Note: the PDK is modified. The flow below ran on IHP SG13G2 with a modified .lib file, in which the cells' delays, pin capacitances and power were randomly rescaled. The results are therefore not those of the original IHP SG13G2. The other PDK files (.lef, .gds, wire RC) are unchanged.

`src/rtl/mips_pkg.sv`:
```
// Shared definitions for the multiply/divide engine: op codes, FSM states, sizes.
package mips_pkg;

    localparam int unsigned MD_W       = 32;
    localparam int unsigned MD_ITER    = 32;
    localparam int unsigned MD_LATENCY = 34;

    // Matches funct[1:0] of MULT/MULTU/DIV/DIVU (0x18-0x1B)
    localparam logic [1:0] MD_MULT  = 2'b00;
    localparam logic [1:0] MD_MULTU = 2'b01;
    localparam logic [1:0] MD_DIV   = 2'b10;
    localparam logic [1:0] MD_DIVU  = 2'b11;

    typedef enum logic [1:0] {
        IDLE = 2'd0,
        RUN  = 2'd1,
        FIX  = 2'd2,
        DONE = 2'd3
    } md_state_t;

    // Two's-complement magnitude; 0x80000000 stays 0x80000000 as an unsigned value
    function automatic logic [MD_W-1:0] md_abs(input logic [MD_W-1:0] v, input logic is_signed);
        return (is_signed && v[MD_W-1]) ? (~v + MD_W'(1)) : v;
    endfunction

    function automatic logic [MD_W-1:0] md_neg32(input logic [MD_W-1:0] v);
        return ~v + MD_W'(1);
    endfunction

    function automatic logic [2*MD_W-1:0] md_neg64(input logic [2*MD_W-1:0] v);
        return ~v + (2*MD_W)'(1);
    endfunction

endpackage

```
`src/rtl/md_datapath.sv`:
```
// Combinational per-iteration step (shift-add / restoring trial-subtract) and final sign fixup.
module md_datapath
    import mips_pkg::*;
(
    input  logic                is_div_i,
    input  logic [2*MD_W-1:0]   acc_i,
    input  logic [MD_W-1:0]     a_mag_i,
    input  logic [MD_W-1:0]     b_mag_i,
    input  logic                sign_a_i,
    input  logic                sign_b_i,
    output logic [2*MD_W-1:0]   step_o,
    output logic [2*MD_W-1:0]   fix_o
);

    logic [MD_W:0]       mul_sum;
    logic [2*MD_W-1:0]   mul_next;
    logic                div_ge;
    logic [MD_W-1:0]     div_rem;
    logic [2*MD_W-1:0]   div_next;
    logic                res_neg;
    logic [MD_W-1:0]     quot_fix;
    logic [MD_W-1:0]     rem_fix;
    logic [MD_W-1:0]     dividend_raw;
    logic [2*MD_W-1:0]   mul_fix;
    logic [2*MD_W-1:0]   div_fix;

    // One iteration: multiply adds multiplicand into the upper half then shifts right;
    // divide shifts {rem,quot} left and keeps the trial subtraction when it does not underflow
    always_comb begin
        mul_sum  = {1'b0, acc_i[2*MD_W-1:MD_W]} + (acc_i[0] ? {1'b0, a_mag_i} : (MD_W+1)'(0));
        mul_next = {mul_sum, acc_i[MD_W-1:1]};

        div_ge   = (acc_i[2*MD_W-1:MD_W-1] >= {1'b0, b_mag_i});
        div_rem  = acc_i[2*MD_W-2:MD_W-1] - b_mag_i;
        div_next = div_ge ? {div_rem, acc_i[MD_W-2:0], 1'b1}
                          : {acc_i[2*MD_W-2:0], 1'b0};

        step_o   = is_div_i ? div_next : mul_next;
    end

    // Sign correction and packing; divide-by-zero returns the dividend as supplied with all-ones quotient
    always_comb begin
        res_neg      = sign_a_i ^ sign_b_i;
        mul_fix      = res_neg ? md_neg64(acc_i) : acc_i;
        quot_fix     = res_neg ? md_neg32(acc_i[MD_W-1:0]) : acc_i[MD_W-1:0];
        rem_fix      = sign_a_i ? md_neg32(acc_i[2*MD_W-1:MD_W]) : acc_i[2*MD_W-1:MD_W];
        dividend_raw = sign_a_i ? md_neg32(a_mag_i) : a_mag_i;

        if (b_mag_i == '0) begin
            div_fix = {dividend_raw, {MD_W{1'b1}}};
        end else begin
            div_fix = {rem_fix, quot_fix};
        end

        fix_o = is_div_i ? div_fix : mul_fix;
    end

endmodule

```
`src/rtl/mult_div_unit.sv`:
```
// Iterative MULT/MULTU/DIV/DIVU engine producing {HI,LO} with a one-cycle write strobe.
module mult_div_unit
    import mips_pkg::*;
#(
    parameter int unsigned ITER = MD_ITER
) (
    input  logic                clk,
    input  logic                reset,
    input  logic                start,
    input  logic [1:0]          op,
    input  logic [MD_W-1:0]     rs_data,
    input  logic [MD_W-1:0]     rt_data,
    output logic                busy,
    output logic                done,
    output logic                hi_en,
    output logic                lo_en,
    output logic [2*MD_W-1:0]   result
);

    localparam int unsigned CW = (ITER > 1) ? $clog2(ITER) : 1;

    md_state_t            state_q, state_d;
    logic [CW-1:0]        cnt_q, cnt_d;
    logic [2*MD_W-1:0]    acc_q, acc_d;
    logic [MD_W-1:0]      a_mag_q, a_mag_d;
    logic [MD_W-1:0]      b_mag_q, b_mag_d;
    logic                 is_div_q, is_div_d;
    logic                 sign_a_q, sign_a_d;
    logic                 sign_b_q, sign_b_d;
    logic [2*MD_W-1:0]    result_q, result_d;
    logic                 busy_q, busy_d;
    logic                 done_q, done_d;

    logic                 op_signed;
    logic [MD_W-1:0]      rs_mag;
    logic [MD_W-1:0]      rt_mag;
    logic [2*MD_W-1:0]    step;
    logic [2*MD_W-1:0]    fix;

    assign op_signed = ~op[0];
    assign rs_mag    = md_abs(rs_data, op_signed);
    assign rt_mag    = md_abs(rt_data, op_signed);

    md_datapath u_datapath (
        .is_div_i (is_div_q),
        .acc_i    (acc_q),
        .a_mag_i  (a_mag_q),
        .b_mag_i  (b_mag_q),
        .sign_a_i (sign_a_q),
        .sign_b_i (sign_b_q),
        .step_o   (step),
        .fix_o    (fix)
    );

    // Next-state, datapath loads and registered output values
    always_comb begin
        state_d  = state_q;
        cnt_d    = cnt_q;
        acc_d    = acc_q;
        a_mag_d  = a_mag_q;
        b_mag_d  = b_mag_q;
        is_div_d = is_div_q;
        sign_a_d = sign_a_q;
        sign_b_d = sign_b_q;
        result_d = result_q;

        unique case (state_q)
            IDLE: begin
                if (start) begin
                    is_div_d = op[1];
                    a_mag_d  = rs_mag;
                    b_mag_d  = rt_mag;
                    sign_a_d = op_signed & rs_data[MD_W-1];
                    sign_b_d = op_signed & rt_data[MD_W-1];
                    acc_d    = {{MD_W{1'b0}}, (op[1] ? rs_mag : rt_mag)};
                    cnt_d    = '0;
                    state_d  = RUN;
                end
            end
            RUN: begin
                acc_d = step;
                if (cnt_q == CW'(ITER - 1)) begin
                    cnt_d   = '0;
                    state_d = FIX;
                end else begin
                    cnt_d   = cnt_q + CW'(1);
                end
            end
            FIX: begin
                result_d = fix;
                state_d  = DONE;
            end
            DONE: begin
                state_d = IDLE;
            end
            default: begin
                state_d = IDLE;
            end
        endcase

        busy_d = (state_d == RUN) || (state_d == FIX);
        done_d = (state_d == DONE);
    end

    // State and datapath registers; reset aborts any operation without a done pulse
    always_ff @(posedge clk or posedge reset) begin
        if (reset) begin
            state_q  <= IDLE;
            cnt_q    <= '0;
            acc_q    <= '0;
            a_mag_q  <= '0;
            b_mag_q  <= '0;
            is_div_q <= 1'b0;
            sign_a_q <= 1'b0;
            sign_b_q <= 1'b0;
            result_q <= '0;
            busy_q   <= 1'b0;
            done_q   <= 1'b0;
        end else begin
            state_q  <= state_d;
            cnt_q    <= cnt_d;
            acc_q    <= acc_d;
            a_mag_q  <= a_mag_d;
            b_mag_q  <= b_mag_d;
            is_div_q <= is_div_d;
            sign_a_q <= sign_a_d;
            sign_b_q <= sign_b_d;
            result_q <= result_d;
            busy_q   <= busy_d;
            done_q   <= done_d;
        end
    end

    assign busy   = busy_q;
    assign done   = done_q;
    assign hi_en  = done_q;
    assign lo_en  = done_q;
    assign result = result_q;

endmodule
```
`config.mk`:
```
export PLATFORM = ihp-sg13g2
export DESIGN_NAME = mult_div_unit
export DESIGN_NICKNAME = d
export VERILOG_FILES = /design/src/rtl/mips_pkg.sv /design/src/rtl/md_datapath.sv /design/src/rtl/mult_div_unit.sv
export SDC_FILE = /design/constraint.sdc
export NUM_CORES = 1
export LEC_CHECK = 0
export BUFFER_PORTS_ARGS = -buffer_cell sg13g2_buf_2
export CORE_MARGIN = 20
export CORE_UTILIZATION = 55
export CTS_CLUSTER_SIZE = 8
export DETAILED_ROUTE_END_ITERATION = 12
export LIB_FILES = /design/modified/sg13g2_stdcell_typ_1p20V_25C.lib
export PLACE_DENSITY = 0.75
export RECOVER_POWER = 50
export SYNTH_ARGS = -nofsm -noshare
export SYNTH_HDL_FRONTEND = slang
export SYNTH_HIERARCHICAL = 1
export SYNTH_SLANG_ARGS = --single-unit
```
`constraint.sdc`:
```
create_clock -name clk -period 5.6 [get_ports clk]
set_clock_uncertainty 0.2 [all_clocks]
set_input_delay 1.12 -clock clk [delete_from_list [all_inputs] [get_ports clk]]
set_output_delay 1.12 -clock clk [all_outputs]
set_load 0.05 [all_outputs]
```
`ihp-sg13g2_excerpts/config.mk`:
```
# Some lines of ihp-sg13g2/config.mk
# The design's config.mk overrides what is set with ?=.
export DONT_USE_CELLS += \
sg13g2_lgcp_1 \
sg13g2_sighold \
sg13g2_slgcp_1 \
sg13g2_dfrbp_2
export IO_PLACER_V ?= Metal2
export IO_PLACER_H ?= Metal3
export MIN_ROUTING_LAYER    ?= Metal2
export MAX_ROUTING_LAYER    ?= Metal5
```
`ihp-sg13g2_excerpts/tech.lef`:
```
# Some lines of ihp-sg13g2/lef/sg13g2_tech.lef
LAYER Metal1
  TYPE ROUTING ;
  DIRECTION HORIZONTAL ;
  PITCH 0.42 ;
  WIDTH 0.16 ;
END Metal1
LAYER Metal2
  TYPE ROUTING ;
  DIRECTION VERTICAL ;
  PITCH 0.48 ;
  WIDTH 0.20 ;
END Metal2
LAYER Metal3
  TYPE ROUTING ;
  DIRECTION HORIZONTAL ;
  PITCH 0.42 ;
  WIDTH 0.20 ;
END Metal3
LAYER Metal4
  TYPE ROUTING ;
  DIRECTION VERTICAL ;
  PITCH 0.48 ;
  WIDTH 0.20 ;
END Metal4
LAYER Metal5
  TYPE ROUTING ;
  DIRECTION HORIZONTAL ;
  PITCH 0.42 ;
  WIDTH 0.20 ;
END Metal5
# Some lines of ihp-sg13g2/lef/sg13g2_stdcell.lef
SITE CoreSite
  CLASS CORE ;
  SIZE 0.48 BY 3.78 ;
END CoreSite
```
`ihp-sg13g2_excerpts/setRC.tcl`:
```
# Some lines of ihp-sg13g2/setRC.tcl
# kohm/um and pF/um, for estimates until the routed wires are extracted.
set_layer_rc -layer Metal2 -resistance 2.53519E-03 -capacitance 1.69121E-04
set_layer_rc -layer Metal3 -resistance 1.54329E-03 -capacitance 1.82832E-04
set_layer_rc -layer Metal4 -resistance 6.31424E-04 -capacitance 1.66454E-04
set_layer_rc -layer Metal5 -resistance 6.84051E-04 -capacitance 8.57431E-05
set_wire_rc -signal -resistance 2.07259E-03 -capacitance 1.73072E-04
set_wire_rc -clock -resistance 2.48603E-03 -capacitance 1.44812E-04
```
`ihp-sg13g2_excerpts/modified/cells.lib`:
```
/* Modified .lib (not the original IHP SG13G2 values) */
/* Excerpt of the modified library that the flow read. Cells: for some kinds of gate, the type with
   the most instances after synthesis (run 1). Some cells of the worst setup path after layout (run
   1) are included. Some of that path's arcs have their delay table, with only the index points near
   the path's slews and loads. Of an arc's conditions, only those that set its delay on the path are
   kept. The other tables are samples, cut to their first index points. Other cells, attributes and
   tables are omitted. */
/* /design/modified/sg13g2_stdcell_typ_1p20V_25C.lib (modified) */
library (sg13g2_stdcell_typ_1p20V_25C) {
  delay_model : table_lookup;
  capacitive_load_unit (1,pf);
  leakage_power_unit : "1pW";
  time_unit : "1ns";
  voltage_unit : "1V";
  input_threshold_pct_fall : 50;
  input_threshold_pct_rise : 50;
  nom_voltage : 1.2;
  output_threshold_pct_fall : 50;
  output_threshold_pct_rise : 50;
  slew_lower_threshold_pct_fall : 20;
  slew_lower_threshold_pct_rise : 20;
  slew_upper_threshold_pct_fall : 80;
  slew_upper_threshold_pct_rise : 80;
  power_lut_template (POWER_7x7ds1) {
    variable_1 : input_transition_time;
    variable_2 : total_output_net_capacitance;
  }
  lu_table_template (TIMING_DELAY_7x7ds1) {
    variable_1 : input_net_transition;
    variable_2 : total_output_net_capacitance;
  }
  power_lut_template (passive_POWER_7x1ds1) {
    variable_1 : input_transition_time;
  }
  cell (sg13g2_a21oi_1) {
    area : 9.072;
    cell_leakage_power : 196.9;
    pin (Y) {
      direction : "output";
      function : "!((A1*A2)+B1)";
    }
    pin (A1) {
      direction : "input";
      capacitance : 0.00265225;
    }
    pin (A2) {
      direction : "input";
      capacitance : 0.00268355;
    }
    pin (B1) {
      direction : "input";
      capacitance : 0.0025329;
    }
  }
  cell (sg13g2_a221oi_1) {
    area : 14.5152;
    pin (Y) {
      direction : "output";
      function : "!((A1*A2)+(B1*B2)+C1)";
      timing () {
        related_pin : "B2";
        timing_sense : negative_unate;
        timing_type : combinational;
        when : "(A1 * !A2 * B1 * !C1)";
        cell_fall (TIMING_DELAY_7x7ds1) {
          index_1 ("0.0966, 0.174, 0.3294, 0.6408");
          index_2 ("0.001, 0.0234");
          values ( \
            "0.0720061, 0.163908", \
            "0.0903825, 0.193253", \
            "0.116437, 0.24186", \
            "0.15246, 0.318588" \
          );
        }
      }
    }
    pin (A1) {
      direction : "input";
      capacitance : 0.00261056;
    }
    pin (A2) {
      direction : "input";
      capacitance : 0.00264217;
    }
    pin (B1) {
      direction : "input";
      capacitance : 0.00257359;
    }
    pin (B2) {
      direction : "input";
      capacitance : 0.00265812;
    }
    pin (C1) {
      direction : "input";
      capacitance : 0.00251319;
    }
  }
  cell (sg13g2_and2_1) {
    area : 9.072;
    cell_leakage_power : 195.406;
    pin (X) {
      direction : "output";
      function : "(A*B)";
      timing () {
        related_pin : "A";
        timing_sense : positive_unate;
        timing_type : combinational;
        cell_rise (TIMING_DELAY_7x7ds1) {
          index_1 ("0.0186, 0.0966, 0.174");
          index_2 ("0.001, 0.0234, 0.039");
          values ( \
            "0.0609937, 0.124275, 0.164482", \
            "0.0906082, 0.154785, 0.194922", \
            "0.110042, 0.174979, 0.215324" \
          );
        }
      }
    }
    pin (A) {
      direction : "input";
      capacitance : 0.00205947;
    }
    pin (B) {
      direction : "input";
      capacitance : 0.00205426;
    }
  }
  cell (sg13g2_buf_1) {
    area : 7.2576;
    cell_leakage_power : 292.34;
    pin (X) {
      direction : "output";
      function : "A";
      timing () {
        related_pin : "A";
        timing_sense : positive_unate;
        timing_type : combinational;
        cell_rise (TIMING_DELAY_7x7ds1) {
          index_1 ("0.0186, 0.0966, 0.174, 0.3294, 0.6408");
          index_2 ("0.001, 0.0234, 0.039, 0.0648");
          values ( \
            "0.0596411, 0.138378, 0.190669, 0.276983", \
            "0.0995692, 0.179074, 0.23145, 0.317628", \
            "0.124546, 0.204935, 0.257212, 0.343535", \
            "0.15949, 0.243245, 0.295423, 0.381356", \
            "0.206467, 0.29881, 0.35054, 0.436364" \
          );
        }
      }
    }
    pin (A) {
      direction : "input";
      capacitance : 0.00228602;
    }
  }
  cell (sg13g2_dfrbpq_1) {
    area : 48.9888;
    cell_leakage_power : 878.088;
    pin (Q) {
      direction : "output";
      function : "IQ";
      timing () {
        related_pin : "CLK";
        timing_sense : non_unate;
        timing_type : rising_edge;
        cell_rise (TIMING_DELAY_7x7ds1) {
          index_1 ("0.0186, 0.0966");
          index_2 ("0.039, 0.0648, 0.108");
          values ( \
            "0.439688, 0.558992, 0.757431", \
            "0.503202, 0.621912, 0.820483" \
          );
        }
      }
    }
    pin (CLK) {
      direction : "input";
      capacitance : 0.00202187;
      internal_power () {
        rise_power (passive_POWER_7x1ds1) {
          index_1 ("0.0186, 0.0966");
          values ( \
            "0.0144713, 0.0139653" \
          );
        }
      }
    }
    pin (D) {
      direction : "input";
      capacitance : 0.00103632;
    }
    pin (RESET_B) {
      direction : "input";
      capacitance : 0.00371326;
    }
    ff (IQ,IQN) {
      clear : "RESET_B'";
      clocked_on : "CLK";
      next_state : "D";
    }
  }
  cell (sg13g2_inv_1) {
    area : 5.4432;
    cell_leakage_power : 102.695;
    pin (Y) {
      direction : "output";
      function : "!(A)";
      timing () {
        related_pin : "A";
        timing_sense : negative_unate;
        timing_type : combinational;
        cell_fall (TIMING_DELAY_7x7ds1) {
          index_1 ("0.0186, 0.0966, 0.174, 0.3294");
          index_2 ("0.001, 0.0234, 0.039");
          values ( \
            "0.0240594, 0.0872993, 0.128996", \
            "0.0480179, 0.142598, 0.188133", \
            "0.0609922, 0.183793, 0.237368", \
            "0.0774014, 0.245436, 0.314549" \
          );
        }
      }
    }
    pin (A) {
      direction : "input";
      capacitance : 0.00295347;
    }
  }
  cell (sg13g2_mux2_1) {
    area : 18.144;
    cell_leakage_power : 384.289;
    pin (X) {
      direction : "output";
      function : "(!S*A0)+(S*A1)";
      timing () {
        related_pin : "A1";
        timing_sense : positive_unate;
        timing_type : combinational;
        cell_fall (TIMING_DELAY_7x7ds1) {
          index_1 ("0.0186, 0.0966");
          index_2 ("0.001, 0.0234, 0.039");
          values ( \
            "0.123182, 0.218145, 0.265792", \
            "0.163417, 0.259635, 0.307529" \
          );
        }
      }
    }
    pin (A0) {
      direction : "input";
      capacitance : 0.00208541;
    }
    pin (A1) {
      direction : "input";
      capacitance : 0.00216346;
    }
    pin (S) {
      direction : "input";
      capacitance : 0.00378773;
    }
  }
  cell (sg13g2_nand2_1) {
    area : 7.2576;
    cell_leakage_power : 129.993;
    pin (Y) {
      direction : "output";
      function : "!(A*B)";
      timing () {
        related_pin : "A";
        timing_sense : negative_unate;
        timing_type : combinational;
        cell_fall (TIMING_DELAY_7x7ds1) {
          index_1 ("0.174, 0.3294");
          index_2 ("0.001, 0.0234");
          values ( \
            "0.0657727, 0.201198", \
            "0.083334, 0.257155" \
          );
        }
      }
    }
    pin (A) {
      direction : "input";
      capacitance : 0.00225103;
    }
    pin (B) {
      direction : "input";
      capacitance : 0.00232293;
    }
  }
  cell (sg13g2_nor2_1) {
    area : 7.2576;
    cell_leakage_power : 198.187;
    pin (Y) {
      direction : "output";
      function : "!(A+B)";
    }
    pin (A) {
      direction : "input";
      capacitance : 0.00264539;
    }
    pin (B) {
      direction : "input";
      capacitance : 0.00253958;
    }
  }
  cell (sg13g2_nor3_1) {
    area : 9.072;
    pin (Y) {
      direction : "output";
      function : "!(A+B+C)";
      timing () {
        related_pin : "A";
        timing_sense : negative_unate;
        timing_type : combinational;
        cell_rise (TIMING_DELAY_7x7ds1) {
          index_1 ("0.0966, 0.174, 0.3294");
          index_2 ("0.001, 0.0234");
          values ( \
            "0.110527, 0.327223", \
            "0.127301, 0.350658", \
            "0.149719, 0.393142" \
          );
        }
      }
    }
    pin (A) {
      direction : "input";
      capacitance : 0.00261955;
    }
    pin (B) {
      direction : "input";
      capacitance : 0.00262937;
    }
    pin (C) {
      direction : "input";
      capacitance : 0.00252192;
    }
  }
  cell (sg13g2_o21ai_1) {
    area : 9.072;
    cell_leakage_power : 278.608;
    pin (Y) {
      direction : "output";
      function : "!((A1+A2)*B1)";
      timing () {
        related_pin : "A2";
        timing_sense : negative_unate;
        timing_type : combinational;
        cell_rise (TIMING_DELAY_7x7ds1) {
          index_1 ("0.0966, 0.174");
          index_2 ("0.001, 0.0234");
          values ( \
            "0.146789, 0.420827", \
            "0.181265, 0.478948" \
          );
        }
      }
      internal_power () {
        related_pin : "B1";
        rise_power (POWER_7x7ds1) {
          index_1 ("0.0186, 0.0966");
          index_2 ("0.001, 0.0234, 0.039");
          values ( \
            "0.00207137, 0.00269951, 0.00269018", \
            "0.00188378, 0.00241082, 0.00245849" \
          );
        }
      }
    }
    pin (A1) {
      direction : "input";
      capacitance : 0.00249495;
    }
    pin (A2) {
      direction : "input";
      capacitance : 0.00247204;
    }
    pin (B1) {
      direction : "input";
      capacitance : 0.00237513;
    }
  }
  cell (sg13g2_or2_1) {
    area : 9.072;
    cell_leakage_power : 179.236;
    pin (X) {
      direction : "output";
      function : "(A+B)";
      timing () {
        related_pin : "B";
        timing_sense : positive_unate;
        timing_type : combinational;
        cell_fall (TIMING_DELAY_7x7ds1) {
          index_1 ("0.0966, 0.174");
          index_2 ("0.001, 0.0234");
          values ( \
            "0.112078, 0.17444", \
            "0.133613, 0.197414" \
          );
        }
      }
    }
    pin (A) {
      direction : "input";
      capacitance : 0.0021725;
    }
    pin (B) {
      direction : "input";
      capacitance : 0.00202147;
    }
  }
  cell (sg13g2_xnor2_1) {
    area : 14.5152;
    cell_leakage_power : 518.08;
    pin (Y) {
      direction : "output";
      function : "!(A^B)";
      timing () {
        related_pin : "A";
        timing_sense : non_unate;
        timing_type : combinational;
        cell_fall (TIMING_DELAY_7x7ds1) {
          index_1 ("0.0966, 0.174, 0.3294");
          index_2 ("0.001, 0.0234, 0.039");
          values ( \
            "0.083329, 0.194976, 0.265454", \
            "0.103617, 0.2294, 0.302642", \
            "0.131634, 0.286387, 0.368009" \
          );
        }
      }
      internal_power () {
        related_pin : "B";
        rise_power (POWER_7x7ds1) {
          index_1 ("0.0186, 0.0966");
          index_2 ("0.001, 0.0234");
          values ( \
            "0.00906831, 0.00903062", \
            "0.00868392, 0.00886364" \
          );
        }
      }
    }
    pin (A) {
      direction : "input";
      capacitance : 0.00545314;
    }
    pin (B) {
      direction : "input";
      capacitance : 0.00493566;
    }
  }
}
```
(results with the modified .lib)
Use of the excerpt's cells after synthesis (run 1).
Cells by type: o21ai_1 (number 291, total area 2640.0 um^2); buf_1 (number 253, total area 1836.2 um^2); nand2_1 (number 252, total area 1828.9 um^2); dfrbpq_1 (number 204, total area 9993.7 um^2); nor2_1 (number 194, total area 1408.0 um^2); xnor2_1 (number 191, total area 2772.4 um^2); a21oi_1 (number 187, total area 1696.5 um^2); mux2_1 (number 126, total area 2286.1 um^2); inv_1 (number 116, total area 631.4 um^2); nor3_1 (number 70, total area 635.0 um^2); a221oi_1 (number 43, total area 624.2 um^2); and2_1 (number 39, total area 353.8 um^2); or2_1 (number 30, total area 272.2 um^2); types not in the excerpt (26) (number 589, total area 6918.7 um^2); all cells (number 2585, total area 33897.0 um^2).

Slew, load and delay along the final worst setup path (run 1). Extracted parasitics: loads include the wires, and delays are computed at the effective capacitance, not at the whole load.

Path kind: reg2reg. Launch clock arrival: 0.3829 ns.

Arc by arc: dfrbpq_1 (timing arc CLK->Q, edges rise->rise, input wire delay 0.0000 ns, slew at the input 0.0327 ns, output load 0.0440 pF, arc delay 0.4740 ns, output arrival 0.8570 ns); buf_1 (timing arc A->X, edges rise->rise, input wire delay 0.0006 ns, slew at the input 0.3039 ns, output load 0.0248 pF, arc delay 0.2414 ns, output arrival 1.0990 ns); buf_1 (timing arc A->X, edges rise->rise, input wire delay 0.0005 ns, slew at the input 0.1307 ns, output load 0.0159 pF, arc delay 0.1636 ns, output arrival 1.2632 ns); buf_1 (timing arc A->X, edges rise->rise, input wire delay 0.0001 ns, slew at the input 0.0891 ns, output load 0.0262 pF, arc delay 0.1843 ns, output arrival 1.4476 ns); buf_1 (timing arc A->X, edges rise->rise, input wire delay 0.0005 ns, slew at the input 0.1356 ns, output load 0.0292 pF, arc delay 0.2114 ns, output arrival 1.6594 ns); buf_1 (timing arc A->X, edges rise->rise, input wire delay 0.0003 ns, slew at the input 0.1502 ns, output load 0.0206 pF, arc delay 0.1868 ns, output arrival 1.8465 ns); a21oi_1 (timing arc A2->Y, edges rise->fall, input wire delay 0.0003 ns, slew at the input 0.1110 ns, output load 0.0102 pF, arc delay 0.1075 ns, output arrival 1.9543 ns); nor4_1 (timing arc A->Y, edges fall->rise, input wire delay 0.0001 ns, slew at the input 0.0953 ns, output load 0.0064 pF, arc delay 0.2216 ns, output arrival 2.1760 ns); nand2_1 (timing arc A->Y, edges rise->fall, input wire delay 0.0000 ns, slew at the input 0.1842 ns, output load 0.0184 pF, arc delay 0.1741 ns, output arrival 2.3501 ns); or2_1 (timing arc B->X, edges fall->fall, input wire delay 0.0003 ns, slew at the input 0.1452 ns, output load 0.0033 pF, arc delay 0.1320 ns, output arrival 2.4824 ns); nor4_1 (timing arc C->Y, edges fall->rise, input wire delay 0.0000 ns, slew at the input 0.0300 ns, output load 0.0087 pF, arc delay 0.2086 ns, output arrival 2.6910 ns); a221oi_1 (timing arc B2->Y, edges rise->fall, input wire delay 0.0000 ns, slew at the input 0.2260 ns, output load 0.0232 pF, arc delay 0.2082 ns, output arrival 2.8993 ns); nor3_1 (timing arc A->Y, edges fall->rise, input wire delay 0.0007 ns, slew at the input 0.1622 ns, output load 0.0120 pF, arc delay 0.2337 ns, output arrival 3.1337 ns); o21ai_1 (timing arc A2->Y, edges rise->fall, input wire delay 0.0002 ns, slew at the input 0.2210 ns, output load 0.0081 pF, arc delay 0.2028 ns, output arrival 3.3367 ns); o21ai_1 (timing arc A2->Y, edges fall->rise, input wire delay 0.0001 ns, slew at the input 0.1339 ns, output load 0.0065 pF, arc delay 0.2339 ns, output arrival 3.5706 ns); xnor2_1 (timing arc A->Y, edges rise->fall, input wire delay 0.0001 ns, slew at the input 0.1869 ns, output load 0.0028 pF, arc delay 0.1164 ns, output arrival 3.6871 ns); mux2_1 (timing arc A1->X, edges fall->fall, input wire delay 0.0000 ns, slew at the input 0.0578 ns, output load 0.0083 pF, arc delay 0.1745 ns, output arrival 3.8616 ns); a22oi_1 (timing arc B2->Y, edges fall->rise, input wire delay 0.0002 ns, slew at the input 0.0627 ns, output load 0.0101 pF, arc delay 0.1079 ns, output arrival 3.9696 ns); inv_1 (timing arc A->Y, edges rise->fall, input wire delay 0.0002 ns, slew at the input 0.1244 ns, output load 0.0064 pF, arc delay 0.0776 ns, output arrival 4.0474 ns).

Arrival time: 4.0476 ns. Required time: 5.5815 ns. Path slack: 1.5339 ns.

(results with the modified .lib)
==> summary.txt, run 1 <==
Outcome
  • Outcome: completed

CTS
  • Hold-fix buffer count after cts: 0
  • CTS H-tree lvls: 2
  • Clk sinks: 204
  • Worst-Skew Late Latency: 0.40 ns
  • Root Driver: buf_8
  • Post-CTS Setup Inserts: 0
  • TritonCTS clock tree: done
  • CTS max path bufs: 3
  • Cts repair resizes: 0
  • Clk slew on worst S/H paths: 0.03 ns
  • Inserted Clock Buffers: 31

Critical path
  • Crit Path Category: flop to flop
  • R2R Path End: acc_q[61]
  • CP max stage cell: dfrbpq_1
  • Endpoint type of the worst setup path: flop
  • Worst Path Arrival: 4.05 ns
  • Cells along the critical path: buf_1 -> buf_1 -> buf_1 -> buf_1 -> buf_1 -> a21oi_1 -> nor4_1 -> nand2_1 -> or2_1 -> nor4_1 -> a221oi_1 -> nor3_1 -> o21ai_1 -> o21ai_1 -> xnor2_1 -> mux2_1 -> a22oi_1 -> inv_1
  • Reg2reg path depth: 18
  • Worst path required time: 5.58 ns
  • Worst path max stage delay: 0.47 ns
  • Reg2reg start: acc_q[0]
  • Crit start category: flop
  • Crit-path most repeated cell: buf_1
  • Crit Path Max Fanout: 8
  • Worst reg2reg setup slack: 1.53 ns

Yosys
  • Syn Nets: 2,654
  • Post-Syn Area: 33,900 sq um
  • Post-synthesis sequential area ratio: 29.5%
  • Main combinational cell family by area after synthesis: simple AND/OR/NAND/NOR gates
  • Syn_area_per_cell: 13.1 sq um
  • Post-synthesis cell count: 2,585
  • Yosys warning count: 4
  • Simple-gate share of the synthesized area: 23.2%
  • Most used DFF post-synth: dfrbpq_1
  • Xor/xnor share of the synthesized area: 11.5%
  • Synth Register Bits: 204
  • Yosys cell types: 39
  • Compound-gate portion of the synthesized area: 18.9%
  • Mux contribution to synthesized area: 7.03%

Global routing
  • Pin count of the biggest net entering global routing: 9
  • Antenna violations before repair: 0
  • Gr ovfl total: 0
  • Total GRT Usage: 12.6%
  • First-pass GRT wire length: 126,000 um
  • Number of global-route vias before repair: 17.8k

STA
  • Endpoints failing setup: 0
  • Fmax: 0.246 GHz
  • Rel. slew slack: 76.1%
  • RSZ-0062 raised after global routing: false
  • Setup_tns: 0 ns
  • Max-fanout violation count: 0
  • Worst Tran Pin Value: 0.599 ns
  • Final hold violation count: 0
  • Post-layout min period: 4.07 ns
  • Final period util: 72.6%
  • Max-slew violations: 0

Min path
  • Worst Hold Depth: 1
  • Worst Hold End: cnt_q[3]
  • Hold_sp: cnt_q[3]
  • Worst Hold Class: flop to flop

Routing
  • Aggregate routed wire length: 82,700 um
  • WL Metal2: 39,800 um
  • Via density: 7.04
  • Vias: 19.0k
  • Avg WL per Cell: 30.6 um
  • WL Metal3: 36,600 um
  • Metal4 WL post-DR: 6340 um
  • Antenna Nets Post-Route: 0
  • DRT iter0 DRCs: 1,554
  • Pre-antenna DRT Iters: 5
  • Drc violations: 0

Floorplanning
  • Cell row count: 64
  • Die W: 288 um
  • Die H: 288 um
  • Die Footprint: 83,100 sq um
  • Core area: 59,900 sq um
  • Tap Cells: 0
  • Initial Util: 56.6%
  • # IOs: 137

Final layout
  • Diodes inserted: 0
  • Final Util: 59.5%
  • Share of cells above drive strength 1: 4.36%
  • Final nets: 2,774
  • FILL cells: 3,313
  • P&R area growth vs syn: 5.22%

Power and ir drop
  • Power Dens Cells: 315 nW/um^2
  • Leakage: 3300 nW
  • VDD IR max: 15.7 mV

Run
  • Maxcap violations: 0

Placement
  • PortBufs: 136
  • DP Wirelength: 68,000 um
  • RD Place Congestion: 0.554
-- cells by family (layout without fill, tap and decap cells) --
family                 Yosys count  in the layout
multiplexers                   129            129
XOR/XNOR                       269            269
flip-flops                     204            204
AND/OR/NAND/NOR                896            896
AO/OA/AOI/OAI                  646            646
buffers and inverters          441            562
-- layout by cell type, fill, tap and decap left out, types with 38 or more instances in the layout --
cell type | synthesis | final
a21o_1 | 38 | 38
a21oi_1 | 187 | 187
a221oi_1 | 43 | 43
a22oi_1 | 86 | 86
and2_1 | 39 | 39
buf_1 | 253 | 348
buf_2 | 44 | 64
dfrbpq_1 | 204 | 204
inv_1 | 116 | 116
mux2_1 | 126 | 126
nand2_1 | 252 | 252
nand2b_1 | 59 | 60
nand3_1 | 62 | 62
nor2_1 | 194 | 194
nor2b_1 | 48 | 48
nor3_1 | 70 | 70
o21ai_1 | 291 | 291
xnor2_1 | 191 | 191
xor2_1 | 78 | 78
-- routing by layer --
layer	part of all wire (%)	up-vias	track usage, %
Metal4	7.7	8	0.359
Metal2	48	8858	31.5
Metal1	-	9154	-
Metal5	0.028	-	0
Metal3	44	1021	19.8
-- synthesized netlist by cell type (all sizes together) (48+ instances only) --
cell    number  area (sq um)
xor2        78          1130
o21ai      291          2640
nand2b      60           550
mux2       127          2310
nor3        74           700
a21oi      188          1710
nor2       195          1420
a22oi       86           933
nand3       62           562
xnor2      191          2770
nor2b       48           435
inv        116           631
buf        325          2730
nand2      254          1850
dfrbpq     204          9990
-- how the worst max path moves through the flow --
stage               cells after the start  startpoint          to
floorplan                               1       reset  a_mag_q[0]
global placement                       18    acc_q[0]   acc_q[61]
detailed placement                     18    acc_q[0]   acc_q[61]
CTS                                    18    acc_q[0]   acc_q[61]
global route                           17   acc_q[32]   acc_q[37]
finish                                 18    acc_q[0]   acc_q[61]
-- worst max-delay path: cells and delay by family (launching register included) --
family          cells  cell delay, ns
buf+inv             6            1.06
flops               1            0.47
xor+xnor            1            0.12
mux                 1            0.17
compound gates      5            0.86
simple gates        5            0.96
-- report_power, final --
part / internal [mW] / switching, mW / total [mW]
Sequential: 3.73 / 0.555 / 4.28
Combinational: 2.80 / 3.06 / 5.86
Clock: 0.695 / 0.413 / 1.11
Total: 7.22 / 4.03 / 11.2
-- registers in the layout, indices dropped and copies added, names as in the netlist, 2 cells and up --
| name | count |
|---|---|
| state_q | 2 |
| acc_q | 64 |
| b_mag_q | 32 |
| a_mag_q | 32 |
| result | 64 |
| cnt_q | 5 |
-- cell type report --
type                    count  area, sq um  area share [%]
multi-input cells        1940        20500            57.5
repair buffers            412         3110            8.71
clock buffers              34         1410            3.96
inverters                 116          631            1.77
flip-flops and latches    204         9990            28.0
-- per-stage QoR --
stage               hold WS, ns  cell area (sq um)  setup WS, ns  total power [mW]  instances
finish                    0.255              35700          1.53              11.2       2706
global placement          0.223              34400          1.90              9.86       2672
CTS                       0.258              35800          1.69              11.2       2706
global route              0.282              35700          1.28              11.9       2706
floorplan                 0.201              33900         0.534              8.83       2585
detailed placement        0.243              34400          1.70              10.0       2672
(Power assumes the default switching activity.)
==> run 2: changes to the inputs <==
Settings changed: PLACE_DENSITY 0.75 to 0.78.
Clock period 5.6 ns to 3.3 ns, I/O delays scaled along.
(results with the modified .lib)
==> run 2 against run 1 <==
Net effect:
- worst hold slack got worse by 0.0082 ns
- critical path depth fell by 3
- combinational power rose by 83%
- register-to-register slack got worse by 1.4 ns
- sequential power rose by 67%
==> summary.txt, run 2 (synthesized netlist as in run 1, its figures left out) <==
Routing
  • Antenna Nets Post-Route: 0 (unchanged)
  • Aggregate routed wire length: 87,400 um (was 82,700 um)
  • Avg WL per Cell: 30.9 um (was 30.6 um)
  • Via density: 7.05 (was 7.04)
  • Drc violations: 0 (unchanged)
  • Vias: 20.0k (was 19.0k)
  • Pre-antenna DRT Iters: 5 (unchanged)
  • DRT iter0 DRCs: 1,718 (was 1,554)

Critical path
  • Worst Path Arrival: 3.17 ns (was 4.05 ns)
  • Crit Path Max Fanout: 4 (was 8)
  • Origin of the worst setup path: b_mag_q[8] (was acc_q[0])
  • Crit Path Category: flop to flop (unchanged)
  • Crit start category: flop (unchanged)
  • Worst path required time: 3.30 ns (was 5.58 ns)
  • Reg2reg start: b_mag_q[8] (was acc_q[0])
  • Endpoint type of the worst setup path: flop (unchanged)

Power and ir drop
  • Leakage: 3220 nW (was 3300 nW)
  • Power Dens Cells: 533 nW/um^2 (was 315 nW/um^2)
  • VDD IR max: 10.5 mV (was 15.7 mV)

Global routing
  • Total GRT Usage: 13.2% (was 12.6%)
  • Pin count of the biggest net entering global routing: 9 (unchanged)
  • Gr ovfl total: 0 (unchanged)
  • First-pass GRT wire length: 132,000 um (was 126,000 um)
  • Number of global-route vias before repair: 18.6k (was 17.8k)
  • Antenna violations before repair: 0 (unchanged)

Floorplanning
  • Core area: 59,900 sq um (unchanged)
  • Die W: 288 um (unchanged)
  • Initial Util: 56.6% (unchanged)
  • # IOs: 137 (unchanged)
  • Tap Cells: 0 (unchanged)
  • Die H: 288 um (unchanged)
  • Die Footprint: 83,100 sq um (unchanged)
  • Cell row count: 64 (unchanged)

STA
  • Max-slew violations: 0 (unchanged)
  • Post-layout min period: 3.17 ns (was 4.07 ns)
  • Final hold violation count: 0 (unchanged)
  • Final period util: 96.1% (was 72.6%)
  • Max-fanout violation count: 0 (unchanged)
  • Worst Tran Pin Value: 0.641 ns (was 0.599 ns)
  • Setup_tns: 0 ns (unchanged)
  • Endpoints failing setup: 0 (unchanged)
  • Fmax: 0.315 GHz (was 0.246 GHz)
  • Rel. slew slack: 74.4% (was 76.1%)

CTS
  • TritonCTS clock tree: done (unchanged)
  • Inserted Clock Buffers: 31 (unchanged)
  • Worst-Skew Late Latency: 0.39 ns (was 0.40 ns)
  • Hold-fix buffer count after cts: 0 (unchanged)
  • CTS max path bufs: 3 (unchanged)
  • Clk slew on worst S/H paths: 0.04 ns (was 0.03 ns)
  • Clk sinks: 204 (unchanged)
  • Root Driver: buf_8 (unchanged)
  • CTS H-tree lvls: 2 (unchanged)

Final layout
  • P&R area growth vs syn: 8.92% (was 5.22%)
  • Final nets: 2,898 (was 2,774)
  • Final Util: 61.6% (was 59.5%)
  • Most frequent cells in the layout: buf_1 (402), o21ai_1 (291), nand2_1 (251) (was buf_1 (348), o21ai_1 (291), nand2_1 (252))
  • Storage cell area: 10,000 sq um (was 9990 sq um)
  • Share of cells above drive strength 1: 7.70% (was 4.36%)
  • FILL cells: 3,192 (was 3,313)
  • Commonest non-fill, non-tap cell in the layout: buf_1 (unchanged)
  • Area occupied by multi-input gates: 20,600 sq um (was 20,500 sq um)
  • Diodes inserted: 0 (unchanged)

Placement
  • DP Wirelength: 71,800 um (was 68,000 um)
  • PortBufs: 136 (unchanged)
  • RD Place Congestion: 0.593 (was 0.554)

Run
  • Maxcap violations: 0 (unchanged)

Min path
  • Hold_sp: a_mag_q[24] (was cnt_q[3])
  • Worst Hold Class: flop to flop (unchanged)

Outcome
  • Outcome: completed (unchanged)
run 2: through the flow:
| step | power (mW) | hold WS [ns] | area (sq um) | instances | setup WS [ns] |
|---|---|---|---|---|---|
| floorplan | 15.0 | 0.201 | 33900 | 2585 | 0.341 |
| global placement | 17.0 | 0.221 | 35200 | 2770 | 0.171 |
| detailed placement | 17.3 | 0.235 | 35200 | 2770 | -0.0319 |
| CTS | 19.2 | 0.252 | 36600 | 2804 | 0.0276 |
| global route | 20.8 | 0.279 | 36900 | 2830 | -0.0873 |
| finish | 19.7 | 0.247 | 36900 | 2830 | 0.130 |
run 2: repair_timing:
action                                  4_1_cts  5_1_grt
pin swaps                                     0       18
endpoints found under the setup margin        1       55
gates resized for setup                       1       44
endpoints found under the hold margin         0        0
setup buffers                                 0       26
gates cloned                                  0        0
run 2: final timing paths:
check | to | slack, ns | depth (start not counted)
max | acc_q[58] | 0.13 | 15
min | a_mag_q[24] | 0.25 | 2
max reg2reg | acc_q[58] | 0.13 | 15
min reg2reg | a_mag_q[24] | 0.25 | 2
max in group asynchronous | acc_q[51] | 1.08 | 6
min in group asynchronous | result[29] | 0.92 | 3
run 2: cell type report:
class	count	area share (%)
Multi-Input combinational cell	1940	55.9
Timing Repair Buffer	536	11.5
Inverter	116	1.72
Sequential cell	204	27.1
Clock buffer	34	3.82
run 2: worst max-delay path, stage by stage (launching register included):
cell      delay, ns
dfrbpq_1       0.37
nor2b_1        0.14
or4_1          0.22
nor4_1         0.23
or3_1          0.19
nor3_2         0.07
buf_1          0.11
o21ai_1        0.38
a221oi_1       0.18
o21ai_1        0.24
nand3_1        0.13
a21oi_1        0.10
xnor2_1        0.20
a21oi_1        0.10
a22oi_1        0.07
inv_1          0.05
run 2: power by group:
part,internal (mW),switching [mW]
Clock,1.18,0.698
Sequential,6.34,0.798
Combinational,5.04,5.62
run 2: per-layer routing:
| metal | global-route usage [%] | wire length (um) | share of wire, % | vias to the layer above |
|---|---|---|---|---|
| Metal5 | 0 | 144 | 0.16 | - |
| Metal4 | 1.30 | 8730 | 10 | 26 |
| Metal3 | 20.8 | 38300 | 44 | 1308 |
| Metal2 | 32.0 | 40200 | 46 | 9226 |
| Metal1 | - | - | - | 9396 |
==> run 3: changes to the inputs <==
Settings changed: PLACE_DENSITY 0.78 to 0.77.
(results with the modified .lib)
==> run 3 against run 2 <==
Net effect:
- first-iteration DRC count grew 11%
- utilization shrank 0.50 points
- critical path depth grew 2
- via count is essentially flat
- setup slack lost 0.045 ns
- flip-flop and latch count is the same
- design area shrank 0.81%
- worst hold slack gained 0.018 ns
- clock power is essentially flat
- non-clock buffer count shrank 20
- clock-buffer cell count is the same
- critical path type unchanged
- critical endpoint is now acc_q[61]
==> summary.txt, run 3 (synthesized netlist as in run 1, its figures left out) <==
STA
  • Endpoints failing setup: 0 (unchanged)
  • Setup_tns: 0 ns (unchanged)
  • Fmax: 0.311 GHz (was 0.315 GHz)
  • Final period util: 97.4% (was 96.1%)
  • Fin worst setup slack: 0.0846 ns (was 0.130 ns)
  • Worst Tran Pin Value: 0.673 ns (was 0.641 ns)
  • RSZ-0062 raised after global routing: true
  • Post-layout min period: 3.22 ns (was 3.17 ns)
  • Max-fanout violation count: 0 (unchanged)
  • Max-slew violations: 0 (unchanged)
  • Final hold violation count: 0 (unchanged)
  • Rel. slew slack: 73.2% (was 74.4%)

Critical path
  • Reg2reg path depth: 17 (was 15)
  • Worst path required time: 3.30 ns (about the same)
  • Worst Path Arrival: 3.22 ns (was 3.17 ns)
  • Crit Path Max Fanout: 7 (was 4)
  • Crit start category: flop (unchanged)
  • R2R Path End: acc_q[61] (was acc_q[58])
  • Reg2reg start: acc_q[32] (was b_mag_q[8])
  • Worst reg2reg setup slack: 0.08 ns (was 0.13 ns)
  • Crit Path Category: flop to flop (unchanged)
  • Endpoint type of the worst setup path: flop (unchanged)

Floorplanning
  • Initial Util: 56.6% (unchanged)
  • Die Footprint: 83,100 sq um (unchanged)
  • Die H: 288 um (unchanged)
  • Die W: 288 um (unchanged)
  • Cell row count: 64 (unchanged)
  • # IOs: 137 (unchanged)
  • Tap Cells: 0 (unchanged)
  • Core area: 59,900 sq um (unchanged)

Power and ir drop
  • Leakage: 3220 nW (about the same)
  • VDD IR max: 11.9 mV (was 10.5 mV)
  • Power Dens Cells: 534 nW/um^2 (was 533 nW/um^2)
  • Tot Pwr: 19.6 mW (was 19.7 mW)

Final layout
  • Share of cells above drive strength 1: 6.12% (was 7.70%)
  • P&R area growth vs syn: 8.04% (was 8.92%)
  • Diodes inserted: 0 (unchanged)
  • Most frequent cells in the layout: buf_1 (416), o21ai_1 (291), nand2_1 (251) (was buf_1 (402), o21ai_1 (291), nand2_1 (251))
  • Final nets: 2,878 (was 2,898)
  • Commonest non-fill, non-tap cell in the layout: buf_1 (unchanged)
  • Final Util: 61.1% (was 61.6%)

Routing
  • Drc violations: 0 (unchanged)
  • DRT iter0 DRCs: 1,907 (was 1,718)
  • Aggregate routed wire length: 87,800 um (was 87,400 um)
  • Via density: 7.11 (was 7.05)
  • Vias: 20.0k (about the same)
  • Avg WL per Cell: 31.2 um (was 30.9 um)
  • Antenna Nets Post-Route: 0 (unchanged)
  • Pre-antenna DRT Iters: 5 (unchanged)

Min path
  • Hold_sp: cnt_q[3] (was a_mag_q[24])
  • Worst Hold Depth: 1 (was 2)
  • Worst Hold Class: flop to flop (unchanged)
  • Worst Hold End: cnt_q[3] (was a_mag_q[24])

CTS
  • Clk sinks: 204 (unchanged)
  • Root Driver: buf_8 (unchanged)
  • Clk slew on worst S/H paths: 0.03 ns (was 0.04 ns)
  • Worst-Skew Late Latency: 0.40 ns (was 0.39 ns)
  • Inserted Clock Buffers: 31 (unchanged)
  • TritonCTS clock tree: done (unchanged)
  • Hold-fix buffer count after cts: 0 (unchanged)
  • CTS max path bufs: 3 (unchanged)
  • CTS H-tree lvls: 2 (unchanged)

Global routing
  • Gr ovfl total: 0 (unchanged)
  • Pin count of the biggest net entering global routing: 9 (unchanged)
  • First-pass GRT wire length: 133,000 um (was 132,000 um)
  • Antenna violations before repair: 0 (unchanged)
  • Total GRT Usage: 13.4% (was 13.2%)
  • Number of global-route vias before repair: 18.5k (was 18.6k)

Outcome
  • Outcome: completed (unchanged)

Placement
  • Placement Setup Slack: 0.0410 ns (was -0.0319 ns)
  • RD Place Congestion: 0.592 (was 0.593)
  • DP Wirelength: 72,000 um (was 71,800 um)
  • PortBufs: 136 (unchanged)

Run
  • Maxcap violations: 0 (unchanged)
-- run 3: what timing repair did --
item                       CTS  global route
pin swaps                    1             7
cloned                       0             0
setup endpoints to repair    1            37
setup buffers                1             8
resized for setup            0            25
-- run 3: per-stage QoR --
stage | cells | cell area [sq um] | hold slack [ns]
3_3_place_gp | 2767 | 35200 | 0.238
5_1_grt | 2810 | 36600 | 0.296
2_1_floorplan | 2585 | 33900 | 0.201
3_5_place_dp | 2767 | 35200 | 0.253
4_1_cts | 2802 | 36600 | 0.266
6_report | 2810 | 36600 | 0.264
-- run 3: power breakdown --
| group | internal [mW] | switching [mW] | total, mW |
|---|---|---|---|
| registers | 6.34 | 0.854 | 7.19 |
| logic | 4.94 | 5.56 | 10.5 |
| clock network | 1.18 | 0.691 | 1.87 |
| total | 12.5 | 7.10 | 19.6 |
-- run 3: how the worst max path moves through the flow --
stage                   start    endpoint  slack, ns  depth (start not counted)
finish              acc_q[32]   acc_q[61]       0.08                         17
global route        acc_q[36]   acc_q[37]      -0.11                         17
CTS                 acc_q[34]   acc_q[37]       0.02                         17
detailed placement  acc_q[34]   acc_q[38]       0.04                         17
global placement    acc_q[35]  result[49]       0.09                         13
floorplan           acc_q[35]  result[63]       0.34                         18
-- run 3: layer usage --
layer / part of all wire [%] / wire (um) / up-vias / global-route usage (%)
Metal1: - / - / 9372 / -
Metal2: 46 / 40700 / 9287 / 33.0
Metal3: 44 / 38400 / 1285 / 20.9
Metal4: 9.8 / 8590 / 25 / 0.913
Metal5: 0.12 / 104 / - / 0
-- run 3: worst max-delay path, cell delays in order, from the launching register on --
cell	delay (ns)
dfrbpq_2	0.36
inv_1	0.09
o21ai_1	0.22
a221oi_1	0.20
nor4_2	0.28
nor3_2	0.11
o21ai_1	0.20
buf_2	0.16
nand4_1	0.15
nand4_1	0.09
nand3_1	0.11
buf_2	0.17
buf_1	0.11
nor2_1	0.10
xor2_1	0.20
mux2_1	0.19
a22oi_1	0.05
inv_1	0.04
-- run 3: area by class of cell --
cell class / count / area, sq um
clock buffers: 34 / 1410
fillers: 3260 / 23300
inverters: 116 / 631
multi-input cells: 1940 / 20600
flip-flops and latches: 204 / 10000
repair buffers: 516 / 3980
